[config.mk]
export PLATFORM = asap7
export DESIGN_NAME = instr_fetch
export DESIGN_NICKNAME = d
export VERILOG_FILES = /design/src/rtl/fetch_pkg.sv /design/src/rtl/fetch_pc_reg.sv /design/src/rtl/instr_fetch.sv
export SDC_FILE = /design/constraint.sdc
export NUM_CORES = 1
export LEC_CHECK = 0
export ABC_AREA = 1
export BUFFER_PORTS_ARGS = -buffer_cell BUFx2_ASAP7_75t_R
export CORE_ASPECT_RATIO = 1.4
export CORE_UTILIZATION = 48
export CORNER = TC
export CTS_CLUSTER_DIAMETER = 5
export DETAILED_ROUTE_END_ITERATION = 10
export PLACE_DENSITY_LB_ADDON = 0.1
export SYNTH_ARGS = -nofsm -noshare
export SYNTH_HDL_FRONTEND = slang
export SYNTH_SLANG_ARGS = --single-unit
[constraint.sdc]
# times in ps, capacitances in fF
create_clock -name clk -period 270 [get_ports clk]
set_input_delay 27 -clock clk [delete_from_list [all_inputs] [get_ports clk]]
set_output_delay 27 -clock clk [all_outputs]
set_load 1 [all_outputs]
[src/rtl/fetch_pkg.sv]
// rtl/fetch_pkg.sv - shared types and constants for the instruction-fetch block
//
// Purpose: fetch FSM state type, default reset vector / halt address,
//          instruction word size and a target alignment helper.
// Ports:   none (package).
package fetch_pkg;

  typedef enum logic [1:0] {
    ST_RUN     = 2'd0,
    ST_DRAIN   = 2'd1,
    ST_HALTED  = 2'd2,
    ST_FAULTED = 2'd3
  } fetch_state_t;

  localparam logic [31:0] DEFAULT_RESET_VECTOR = 32'hBFC0_0000;
  localparam logic [31:0] DEFAULT_HALT_ADDR    = 32'h0000_0000;
  localparam logic [31:0] WORD_BYTES           = 32'd4;

  // A fetch target must be word-aligned; any low address bit set is a fault.
  function automatic logic is_misaligned(input logic [31:0] addr);
    return addr[1:0] != 2'b00;
  endfunction

endpackage

[src/rtl/fetch_pc_reg.sv]
// rtl/fetch_pc_reg.sv - program counter register with next-PC mux
//
// Purpose: holds the fetch address; each enabled edge it either
//          increments by one word or loads a redirect target.
// Ports:
//   clk      in   system clock
//   reset_n  in   asynchronous active-low reset, loads RESET_VECTOR
//   hold     in   keep the current PC (stall, halt request, terminal states)
//   load     in   take target instead of PC+4 (ignored while hold is high)
//   target   in   redirect byte address
//   pc       out  current fetch byte address
module fetch_pc_reg
  import fetch_pkg::*;
#(
  parameter logic [31:0] RESET_VECTOR = DEFAULT_RESET_VECTOR
) (
  input  logic        clk,
  input  logic        reset_n,
  input  logic        hold,
  input  logic        load,
  input  logic [31:0] target,
  output logic [31:0] pc
);

  always_ff @(posedge clk or negedge reset_n) begin
    if (!reset_n) begin
      pc <= RESET_VECTOR;
    end else if (!hold) begin
      pc <= load ? target : pc + WORD_BYTES;
    end
  end

endmodule

[src/rtl/instr_fetch.sv]
// rtl/instr_fetch.sv - MIPS instruction-fetch initiator with delay slot and halt
//
// Purpose: owns the PC, drives the synchronous instruction memory and hands
//          fetched words with their PCs to decode. A redirect to HALT_ADDR
//          (or to a misaligned target) delivers the delay slot then stops.
// Ports:
//   clk              in   system clock
//   reset_n          in   asynchronous active-low reset
//   instr_address    out  word-aligned byte address to instruction memory
//   instr_readdata   in   memory data for the previously issued address
//   stall            in   decode cannot accept the current word; freeze
//   redirect_valid   in   current instr_word is a taken branch/jump
//   redirect_target  in   its target byte address
//   instr_valid      out  instr_word/instr_pc hold a real instruction
//   instr_word       out  fetched instruction (passthrough of instr_readdata)
//   instr_pc         out  address of instr_word
//   active           out  high until halt or fault
//   fault            out  sticky misaligned-target flag
module instr_fetch
  import fetch_pkg::*;
#(
  parameter logic [31:0] RESET_VECTOR = DEFAULT_RESET_VECTOR,
  parameter logic [31:0] HALT_ADDR    = DEFAULT_HALT_ADDR
) (
  input  logic        clk,
  input  logic        reset_n,
  output logic [31:0] instr_address,
  input  logic [31:0] instr_readdata,
  input  logic        stall,
  input  logic        redirect_valid,
  input  logic [31:0] redirect_target,
  output logic        instr_valid,
  output logic [31:0] instr_word,
  output logic [31:0] instr_pc,
  output logic        active,
  output logic        fault
);

  fetch_state_t state;
  logic         fault_pending;
  logic         target_bad;
  logic         term_req;
  logic         pc_hold;

  // Halt and fault targets are never issued to memory: the PC freezes on the
  // delay-slot address while that slot is delivered.
  assign target_bad = is_misaligned(redirect_target);
  assign term_req   = redirect_valid && ((redirect_target == HALT_ADDR) || target_bad);
  assign pc_hold    = stall || (state != ST_RUN) || term_req;

  fetch_pc_reg #(
    .RESET_VECTOR(RESET_VECTOR)
  ) u_pc (
    .clk    (clk),
    .reset_n(reset_n),
    .hold   (pc_hold),
    .load   (redirect_valid),
    .target (redirect_target),
    .pc     (instr_address)
  );

  assign instr_word = instr_readdata;

  always_ff @(posedge clk or negedge reset_n) begin
    if (!reset_n) begin
      state         <= ST_RUN;
      instr_pc      <= RESET_VECTOR;
      instr_valid   <= 1'b0;
      active        <= 1'b1;
      fault         <= 1'b0;
      fault_pending <= 1'b0;
    end else if (!stall) begin
      case (state)
        ST_RUN: begin
          instr_pc    <= instr_address;
          instr_valid <= 1'b1;
          if (term_req) begin
            state         <= ST_DRAIN;
            fault_pending <= target_bad;
          end
        end
        ST_DRAIN: begin
          // Redirects here would come from a branch in a delay slot: ignored.
          instr_valid <= 1'b0;
          active      <= 1'b0;
          if (fault_pending) begin
            state <= ST_FAULTED;
            fault <= 1'b1;
          end else begin
            state <= ST_HALTED;
          end
        end
        default: begin
          instr_valid <= 1'b0;
        end
      endcase
    end
  end

endmodule

# ---- Yosys cells after proc, flatten, opt, wreduce, memory -nomap -nowiden
# Index checks and enable logic that the tools add are counted.
dict set report totals {
  word_cells 30
  out_inout_bits 99
  inputBits 68
  regBits 70
}
dict set report classes {
  bitwise 1
  n_eq_ne 2
  reduce_logical 14
  muxes 5
  n_addsub 1
}
# op n
set op_table {}
lappend op_table {{32-bit by 3-bit adder with 32-bit output (second input constant)} 1}
lappend op_table {{32-bit logical NOT} 1}
lappend op_table {{32-bit 2-to-1 mux} 1}
lappend op_table {{3-bit AND reduction} 3}
lappend op_table {{2-bit nonzero test} 3}
lappend op_table {{2-bit one-hot mux with 2 select lines} 1}
lappend op_table {{2-bit AND reduction} 2}
lappend op_table {{1-bit logical OR} 3}
lappend op_table {{2-bit by 1-bit equality test with 1-bit output (second input constant)} 1}
lappend op_table {{2-bit logical NOT} 1}
lappend op_table {{1-bit 2-to-1 mux} 2}
lappend op_table {{2-bit 2-to-1 mux} 1}
lappend op_table {{2-bit inequality test (second input constant)} 1}
lappend op_table {{1-bit logical AND} 1}
lappend op_table {{1-bit NOT} 1}

# ---- Longest topological paths before layout
# Gate-level depths: netlist of the first run.
dict set report depth {
  word_depth 5
  ltp_mapped 10
}

# ---- Modules after synthesis
# A second synthesis of the first run with hierarchy kept.
dict set report hier_totals {
  cells_unflattened 538
  hier_area_um2 67.637
}
# module n_inst area_per_inst_um2 cells_per_inst seq_area_each_um2
set by_module_without_submodules {}
lappend by_module_without_submodules {fetch_pc_reg 1 37.806 305 12.131}
lappend by_module_without_submodules {instr_fetch 1 29.831 233 14.405}

# ---- Least setup slack after synthesis of the first run
# OpenSTA, ideal clock, no wires.
dict set report synth_timing {
  path_kind {register -> register}
  startpoint {reg u_pc.pc[2]}
  endpoint {reg u_pc.pc[25]}
  slack_ps -5.8
  stages_incl_launch_ff 9
  n_path_buf 0
  setup_ps 23.9
  period_less_slack_ps 275.8
  required_ps 246.1
  arrival_ps 251.9
  path_cell_list {DFFASRHQNx1 > NOR2x2 > NAND2x2 > NOR2x2 > NAND2x2 > NOR2x2 > NAND2x1 > AOI21x1 > OAI21x1}
}
dict set report synth_via {
  elab_chain_cells 2
}
# item line
set synth_lines {}
lappend synth_lines {{start, declared} fetch_pc_reg.sv:22} ;# output logic [31:0] pc
lappend synth_lines {{start signal, assigned} fetch_pc_reg.sv:29} ;# pc <= load ? target : pc + WORD_BYTES;
lappend synth_lines {{32-bit by 3-bit adder with 32-bit output} fetch_pc_reg.sv:29}
lappend synth_lines {{32-bit 2-to-1 mux} fetch_pc_reg.sv:29}
# No other way between the ends.
# A chain may end at the register's enable or synchronous reset.

# ---- Worst setup path in the final report of the first run
dict set report layout_timing {
  startpoint {reg state[1]}
  endpoint {reg u_pc.pc[12]}
}
dict set report layout_via {
  elab_chain_cells 3
}
# item line
set layout_lines {}
lappend layout_lines {{start, declared} instr_fetch.sv:39} ;# fetch_state_t state;
lappend layout_lines {{start signal, assigned} instr_fetch.sv:66} ;# state <= ST_RUN;
lappend layout_lines {{start signal, assigned} instr_fetch.sv:78} ;# state <= ST_DRAIN;
lappend layout_lines {{start signal, assigned} instr_fetch.sv:87} ;# state <= ST_FAULTED;
lappend layout_lines {{2-bit nonzero test} instr_fetch.sv:49} ;# assign pc_hold = stall || (state != ST_RUN) || term_req;
lappend layout_lines {{1-bit logical OR (2 in series)} instr_fetch.sv:49}
# No other way between the ends.

==> results.toml, run 1 <==
[status]
run_status = "finished clean"

[global_route]
first_global_vias = 4940
largest_net_degree_at_the_start_of_global_routing = 68
gr-usage-all-layers_pct = 9.233
grt_overflow = 0
grt_pass1_wl_um = 2354

[critical_path]
cp_slowest_stage_delay_ps = 70
cp-startpoint = "state[1]"
reg2reg_slack_ps = 7
endpoint = "u_pc.pc[12]"
worst_path_max_delay_cell = "DFFASRHQNx1_ASAP7_75t_R"
worst_r2r_start = "state[1]"
timing.critical_path.cells = "AND3x1 -> OAI21x1 -> BUFx6f -> NAND2x1 -> OA21x2"
start_kind = "register"
critPathCaptureType = "register"
cell_count_of_the_worst_reg_to_reg_path = 5
critPathTopFamily = "flip-flops"
worst_setup_path_type = "reg2reg"
critical_path.n_buffers_inverters = 1
r2r_end = "u_pc.pc[12]"
crit_cells = 5
critPathMaxFanout = 31
timing.critical_path.arrival_ps = 308
critical_path_required_ps = 316

[clock_tree]
clock_latency_ps = 63
cts_buffers = 9
clock-root-buffer = "BUFx4_ASAP7_75t_R"
cts.htree.levels = 3
tritoncts_num_sinks = 70
clk_path_buf_depth = 2
tritoncts = "built"
worst_setup_hold_path_clk_slew_ps = 22

[routing]
avgRoutedWirePerCell_um = 1.729
post-route-drc-count = 0
detailroute.wirelength.m3_um = 764
wire_length_on_m2_um = 514
final_antenna_net_count = 0
m4_wirelength_um = 112
drt_first_pass_iters = 3
avgViaCountPerCell = 5.944
drt_iter0_drc = 111
route.vias.total = 5029
drt_wl_total_um = 1463

[sta]
finalSetupViolations = 0
final_critical_path_setup_slack_ps = 7.437
grt_setup_unrepaired = "no"
fraction_of_the_cycle_the_final_worst_path_needs_pct = 97.25
finalClockSkew_ps = 4.126
clock.fmax_mhz = 3809
finalSetupTns_ps = 0
hold_viol_final = 0
worst_slew_margin_rel_pct = 42.21
drv_slew = 0
tightestPinTransition_ps = 184.9
final_period_minus_worst_setup_slack_ps = 262.6

[place]
replace_congestion = 0.5551
post_dp_area_um2 = 82.26
post-place-cells = 819
final_hpwl_from_detailed_placement_um = 1126
place.port_buffers = 102
detailedPlace.worstSlack_ps = 0.8140

[synth]
netlist-cell-type-count = 28
synth_comb_area_leader = "simple AND/OR/NAND/NOR gates"
syn_area_per_cell_um2 = 0.1240
yosys.area_share.simple_pct = 30.19
postSynth.topFlopCell = "DFFASRHQNx1_ASAP7_75t_R"
seq_area_frac_synth_pct = 38.36
synthCells = 558
synth_compound_area_share_pct = 17.31
netlist.area_leader.share_pct = 38.36
synthAdderAreaFrac_pct = 0
postSynth.asyncResetShare_pct = 100.0
yosys_warnings = 1
synthXorXnorAreaFrac_pct = 2.319
post_synth_main_area_contributors = "DFFASRHQNx1_ASAP7_75t_R 38%, NOR2x1_ASAP7_75t_R 10%, NAND2x1_ASAP7_75t_R 9.2%"
synth.ff_latch_count = 70
synthDominantAreaCellType = "DFFASRHQNx1_ASAP7_75t_R"
synth.cell_area_um2 = 69.17

[cells_and_area]
final_util_pct = 60.17
nets = 808
layout-area-overhead-vs-synth_pct = 23.33
final_layout_size_suffix_gt1_share_pct = 33.15
design_area_um2 = 85.31
layout.cells.non_filler = 846
fill_cell_instance_count_of_the_final_layout = 826
number_of_antenna_diodes = 0

[floorplan]
boundaryPins = 167
design.die.area_um2 = 196.8
floorplan.initialDensity_pct = 48.79
rows = 52
total_core_area_um2 = 141.8
die-height_um = 16.20
floorplan.die.width_um = 12.15

[power_and_ir_drop]
p_leak_nw = 78.86
irDropWorstVdd_uv = 2098
powerDensity_nw_per_um2 = 5892

[job]
drv_cap = 0

[hold_path]
min-delay-path-class = "in2reg"
-- through the flow --
stage	hold WS (ps)	total power, mW
floorplan	0.3324	0.2737
global placement	44.00	0.2874
detailed placement	43.84	0.2877
CTS	0.2764	0.5031
global route	1.389	0.5175
finish	2.155	0.5026
-- worst reg2reg max path, delay by kind of cell, from the launching register on --
family                 cells  stage delay (ps)
AO/OA/AOI/OAI              2               53
buffers and inverters      1               35
flip-flops                 1               70
AND/OR/NAND/NOR            2               87
-- synthesized netlist by cell type, types with 2 or more instances --
| cell | n |
|---|---|
| DFFASRHQNx1_ASAP7_75t_R | 70 |
| BUFx6f_ASAP7_75t_R | 3 |
| NOR2x1_ASAP7_75t_R | 81 |
| OR3x1_ASAP7_75t_R | 5 |
| NOR3x1_ASAP7_75t_R | 2 |
| AND3x1_ASAP7_75t_R | 9 |
| AOI21x1_ASAP7_75t_R | 21 |
| BUFx3_ASAP7_75t_R | 2 |
| BUFx2_ASAP7_75t_R | 47 |
| AND2x2_ASAP7_75t_R | 30 |
| OA21x2_ASAP7_75t_R | 11 |
| NAND2x1_ASAP7_75t_R | 73 |
| OR2x2_ASAP7_75t_R | 8 |
| NAND3x1_ASAP7_75t_R | 7 |
| AO21x1_ASAP7_75t_R | 52 |
| OAI21x1_ASAP7_75t_R | 31 |
| INVx1_ASAP7_75t_R | 78 |
| INVx2_ASAP7_75t_R | 4 |
| XOR2x2_ASAP7_75t_R | 10 |
| NAND2x2_ASAP7_75t_R | 2 |
| NOR2x2_ASAP7_75t_R | 5 |
-- worst min-delay path by stage --
stage               slack (ps)           to           startpoint  cells past startpoint
finish                       2  u_pc.pc[19]  redirect_target[19]                      4
global route                 1  u_pc.pc[19]  redirect_target[19]                      4
CTS                        0.3  u_pc.pc[14]  redirect_target[14]                      4
detailed placement          44     state[1]                stall                      2
global placement            44     state[1]                stall                      2
floorplan                  0.3       active              reset_n                      0
-- repair_timing --
| item | 4_1_cts | 5_1_grt |
|---|---|---|
| setup buffers | 1 | 2 |
| endpoints found under the setup margin | 1 | 10 |
| resized for setup | 0 | 7 |
| hold endpoints to repair | 13 | 7 |
| pin swaps | 1 | 3 |
| hold buffers | 4 | 7 |
-- placed cells by master, fill, tap and decap left out --
master	Yosys	routed
AND2x2_ASAP7_75t_R	30	30
AND3x1_ASAP7_75t_R	9	9
AO21x1_ASAP7_75t_R	52	52
AO31x2_ASAP7_75t_R	1	1
AOI21x1_ASAP7_75t_R	21	21
BUFx10_ASAP7_75t_R	0	2
BUFx2_ASAP7_75t_R	47	113
BUFx24_ASAP7_75t_R	0	1
BUFx3_ASAP7_75t_R	2	37
BUFx4_ASAP7_75t_R	0	9
BUFx6f_ASAP7_75t_R	3	5
BUFx8_ASAP7_75t_R	0	2
DFFASRHQNx1_ASAP7_75t_R	70	70
INVx1_ASAP7_75t_R	78	77
INVx2_ASAP7_75t_R	4	5
INVx3_ASAP7_75t_R	1	1
NAND2x1_ASAP7_75t_R	73	71
NAND2x2_ASAP7_75t_R	2	4
NAND3x1_ASAP7_75t_R	7	7
NAND3x2_ASAP7_75t_R	1	1
NOR2x1_ASAP7_75t_R	81	80
NOR2x2_ASAP7_75t_R	5	6
NOR3x1_ASAP7_75t_R	2	2
OA21x2_ASAP7_75t_R	11	11
OAI21x1_ASAP7_75t_R	31	31
OR2x2_ASAP7_75t_R	8	8
OR3x1_ASAP7_75t_R	5	5
OR4x1_ASAP7_75t_R	1	1
TIEHIx1_ASAP7_75t_R	1	70
XOR2x2_ASAP7_75t_R	10	10
-- flip-flops by register name (all words and copies together), names as in the netlist --
name	cells
instr_pc	32
u_pc.pc	32
state	2
active	1
fault	1
fault_pending	1
instr_valid	1
-- final cells by class --
| type | count | area [um2] | area share [%] |
|---|---|---|---|
| flip-flops and latches | 70 | 26.54 | 31.11 |
| clock buffers | 13 | 1.677 | 1.965 |
| inverters | 83 | 3.732 | 4.375 |
| tie cells | 70 | 3.062 | 3.589 |
| well taps | 104 | 3.033 | 3.555 |
| multi-input cells | 350 | 34.63 | 40.59 |
| repair buffers | 156 | 12.64 | 14.82 |
-- layer usage --
metal  GRT usage (%)  share of wire [%]  vias up
M1                 -                  -     1972
M3             19.96                 52      249
M2             18.99                 35     2676
M7                 0                  0        -
M5             3.157                4.6       24
M6            0.4845               0.34        0
M4             2.501                7.7      108
-- kinds of logic (layout without fill, tap and decap cells) --
group,Yosys count,in the layout
buffers and inverters,137,252
other,1,70
DFF,70,70
AOI/OAI and AO/OA,116,116
and+or+nand+nor,224,224
xor gates and xnor gates,10,10
-- power breakdown --
part	internal [mW]	leakage (nW)	switching (mW)
registers	0.227	12.9	0
clock network	0.115	2.17	0.104
logic	0.0221	63.8	0.0336
total	0.365	78.9	0.138
Power figures use the tool's default switching activity.
==> inputs of run 2 (changes only) <==
==> constraint.sdc (replaced) <==
# times in ps, capacitances in fF
create_clock -name clk -period 220 [get_ports clk]
set_input_delay 44 -clock clk [delete_from_list [all_inputs] [get_ports clk]]
set_output_delay 44 -clock clk [all_outputs]
set_load 1 [all_outputs]
==> results.toml, run 2 (same netlist as run 1, synthesis figures left out) <==
[cells_and_area]
final_layout_size_suffix_gt1_share_pct = 47.23
layout_common_cells = "160 x BUFx3_ASAP7_75t_R, 77 x NOR2x1_ASAP7_75t_R, 73 x BUFx2_ASAP7_75t_R"
layout_top_registers = "instr_pc (32), u_pc.pc (32), state (2)"
nets = 929
leading_cell_type_in_the_layout_fill_and_taps_excluded = "BUFx3_ASAP7_75t_R"
number_of_antenna_diodes = 0
fill_cell_instance_count_of_the_final_layout = 789
design_area_um2 = 99.81
layout-area-overhead-vs-synth_pct = 44.31
layout.cells.non_filler = 970

[power_and_ir_drop]
power.switching_fraction_pct = 32.28
net_sw_power_mw = 0.1956
power_frac_seq_pct = 46.0
clockPowerShare_pct = 42.5
p_leak_nw = 115.7
powerDensity_nw_per_um2 = 6072
share_comb_of_total_power_pct = 11.6
internal_power_mw = 0.4103
irDropWorstVdd_uv = 2527
total_power_mw = 0.6060

[routing]
route.vias.total = 5629
avgViaCountPerCell = 5.803
post-route-drc-count = 0
drt_wl_total_um = 1682
drt_first_pass_iters = 3
avgRoutedWirePerCell_um = 1.734
final_antenna_net_count = 0
drt_iter0_drc = 85

[floorplan]
boundaryPins = 167
floorplan.die.width_um = 12.15
rows = 52
total_core_area_um2 = 141.8
design.die.area_um2 = 196.8
die-height_um = 16.20
floorplan.initialDensity_pct = 48.79

[sta]
grt_setup_unrepaired = "yes"
finalClockSkew_ps = 4.275
finalSetupViolations = 56
worst_slew_margin_rel_pct = 71.61
tightestPinTransition_ps = 90.84
fraction_of_the_cycle_the_final_worst_path_needs_pct = 121.6
hold_viol_final = 0
finalSetupTns_ps = -1269
final_critical_path_setup_slack_ps = -47.46
drv_slew = 0
final_period_minus_worst_setup_slack_ps = 267.5
clock.fmax_mhz = 3739
final.hold.worst_slack_ps = 3.214

[critical_path]
worst_r2r_start = "u_pc.pc[3]"
start_kind = "register"
cp-startpoint = "u_pc.pc[3]"
r2r_end = "u_pc.pc[14]"
worst_setup_path_type = "reg2reg"
critPathCaptureType = "register"
reg2reg_slack_ps = -47
timing.critical_path.arrival_ps = 314
cell_count_of_the_worst_reg_to_reg_path = 7
critical_path_required_ps = 267
critPathMaxFanout = 7

[place]
place.port_buffers = 102
post_dp_area_um2 = 86.78
post-place-cells = 864
replace_congestion = 0.5502
final_hpwl_from_detailed_placement_um = 1174

[status]
run_status = "complete, but fails checks"
violations = "negative setup slack"

[clock_tree]
cts.htree.levels = 3
clock-root-buffer = "BUFx4_ASAP7_75t_R"
tritoncts = "built"
clk_path_buf_depth = 2
clock_latency_ps = 65
worst_setup_hold_path_clk_slew_ps = 26
cts_buffers = 9
tritoncts_num_sinks = 70

[job]
drv_cap = 0

[global_route]
grt_overflow = 0
largest_net_degree_at_the_start_of_global_routing = 35
grt_pass1_wl_um = 2684
gr-usage-all-layers_pct = 10.53
first_global_vias = 5657

[hold_path]
min-delay-path-class = "in2async"
-- run 2: power by group through the flow --
stage / sequential (mW) / clock, mW / combinational, mW
after floorplan: 0.288 / 0 / 0.0481
after global placement: 0.288 / 0 / 0.0691
after detailed placement: 0.288 / 0 / 0.0693
after CTS: 0.279 / 0.261 / 0.0697
after global routing: 0.278 / 0.272 / 0.0742
final: 0.279 / 0.257 / 0.0701
-- run 2: critical path, cell delays in order (launching register included) --
cell,delay (ps)
DFFASRHQNx1_ASAP7_75t_R,72
NOR2x2_ASAP7_75t_R,26
NAND3x2_ASAP7_75t_R,32
NOR2x2_ASAP7_75t_R,31
NAND2x1_ASAP7_75t_R,19
XOR2x2_ASAP7_75t_R,29
AO21x1_ASAP7_75t_R,23
OAI21x1_ASAP7_75t_R,14
-- run 2: per-layer routing --
metal	up-vias	global-route usage (%)	wire length [um]
M1	2215	-	-
M2	3018	20.64	560
M3	271	23.85	925
M4	107	3.287	129
M5	18	2.826	61
M6	0	0.5168	6
M7	-	0	0
-- run 2: worst max-delay path by stage --
| stage | end | slack, ps | depth (start not counted) |
|---|---|---|---|
| after floorplan | u_pc.pc[14] | -53 | 7 |
| after global placement | u_pc.pc[12] | -52 | 10 |
| after detailed placement | u_pc.pc[10] | -52 | 10 |
| after CTS | u_pc.pc[26] | -41 | 9 |
| after global routing | u_pc.pc[14] | -55 | 7 |
| final | u_pc.pc[14] | -47 | 7 |
-- run 2: per-stage QoR --
step,utilization [%],setup WS [ps]
floorplan,-,-52.98
global placement,61.21,-51.82
detailed placement,61.21,-52.27
CTS,68.78,-41.00
global route,70.40,-55.05
finish,70.40,-47.46
-- run 2: timing repair --
action	in CTS	in global routing
resized for setup	107	15
cloned	3	0
setup buffers	66	33
setup endpoints to repair	60	60
hold endpoints to repair	10	0
hold buffers	1	0
pin swaps	29	12
-- run 2: cell type report --
type	count	area (um2)	share of cell area [%]
multi-input combinational	350	35.43	35.50
clock inverter	6	0.5540	0.5551
tie	70	3.062	3.067
clock buffer	10	1.094	1.096
timing repair buffer	277	25.66	25.71
inverter	83	4.447	4.455
tap	104	3.033	3.038
sequential	70	26.54	26.58
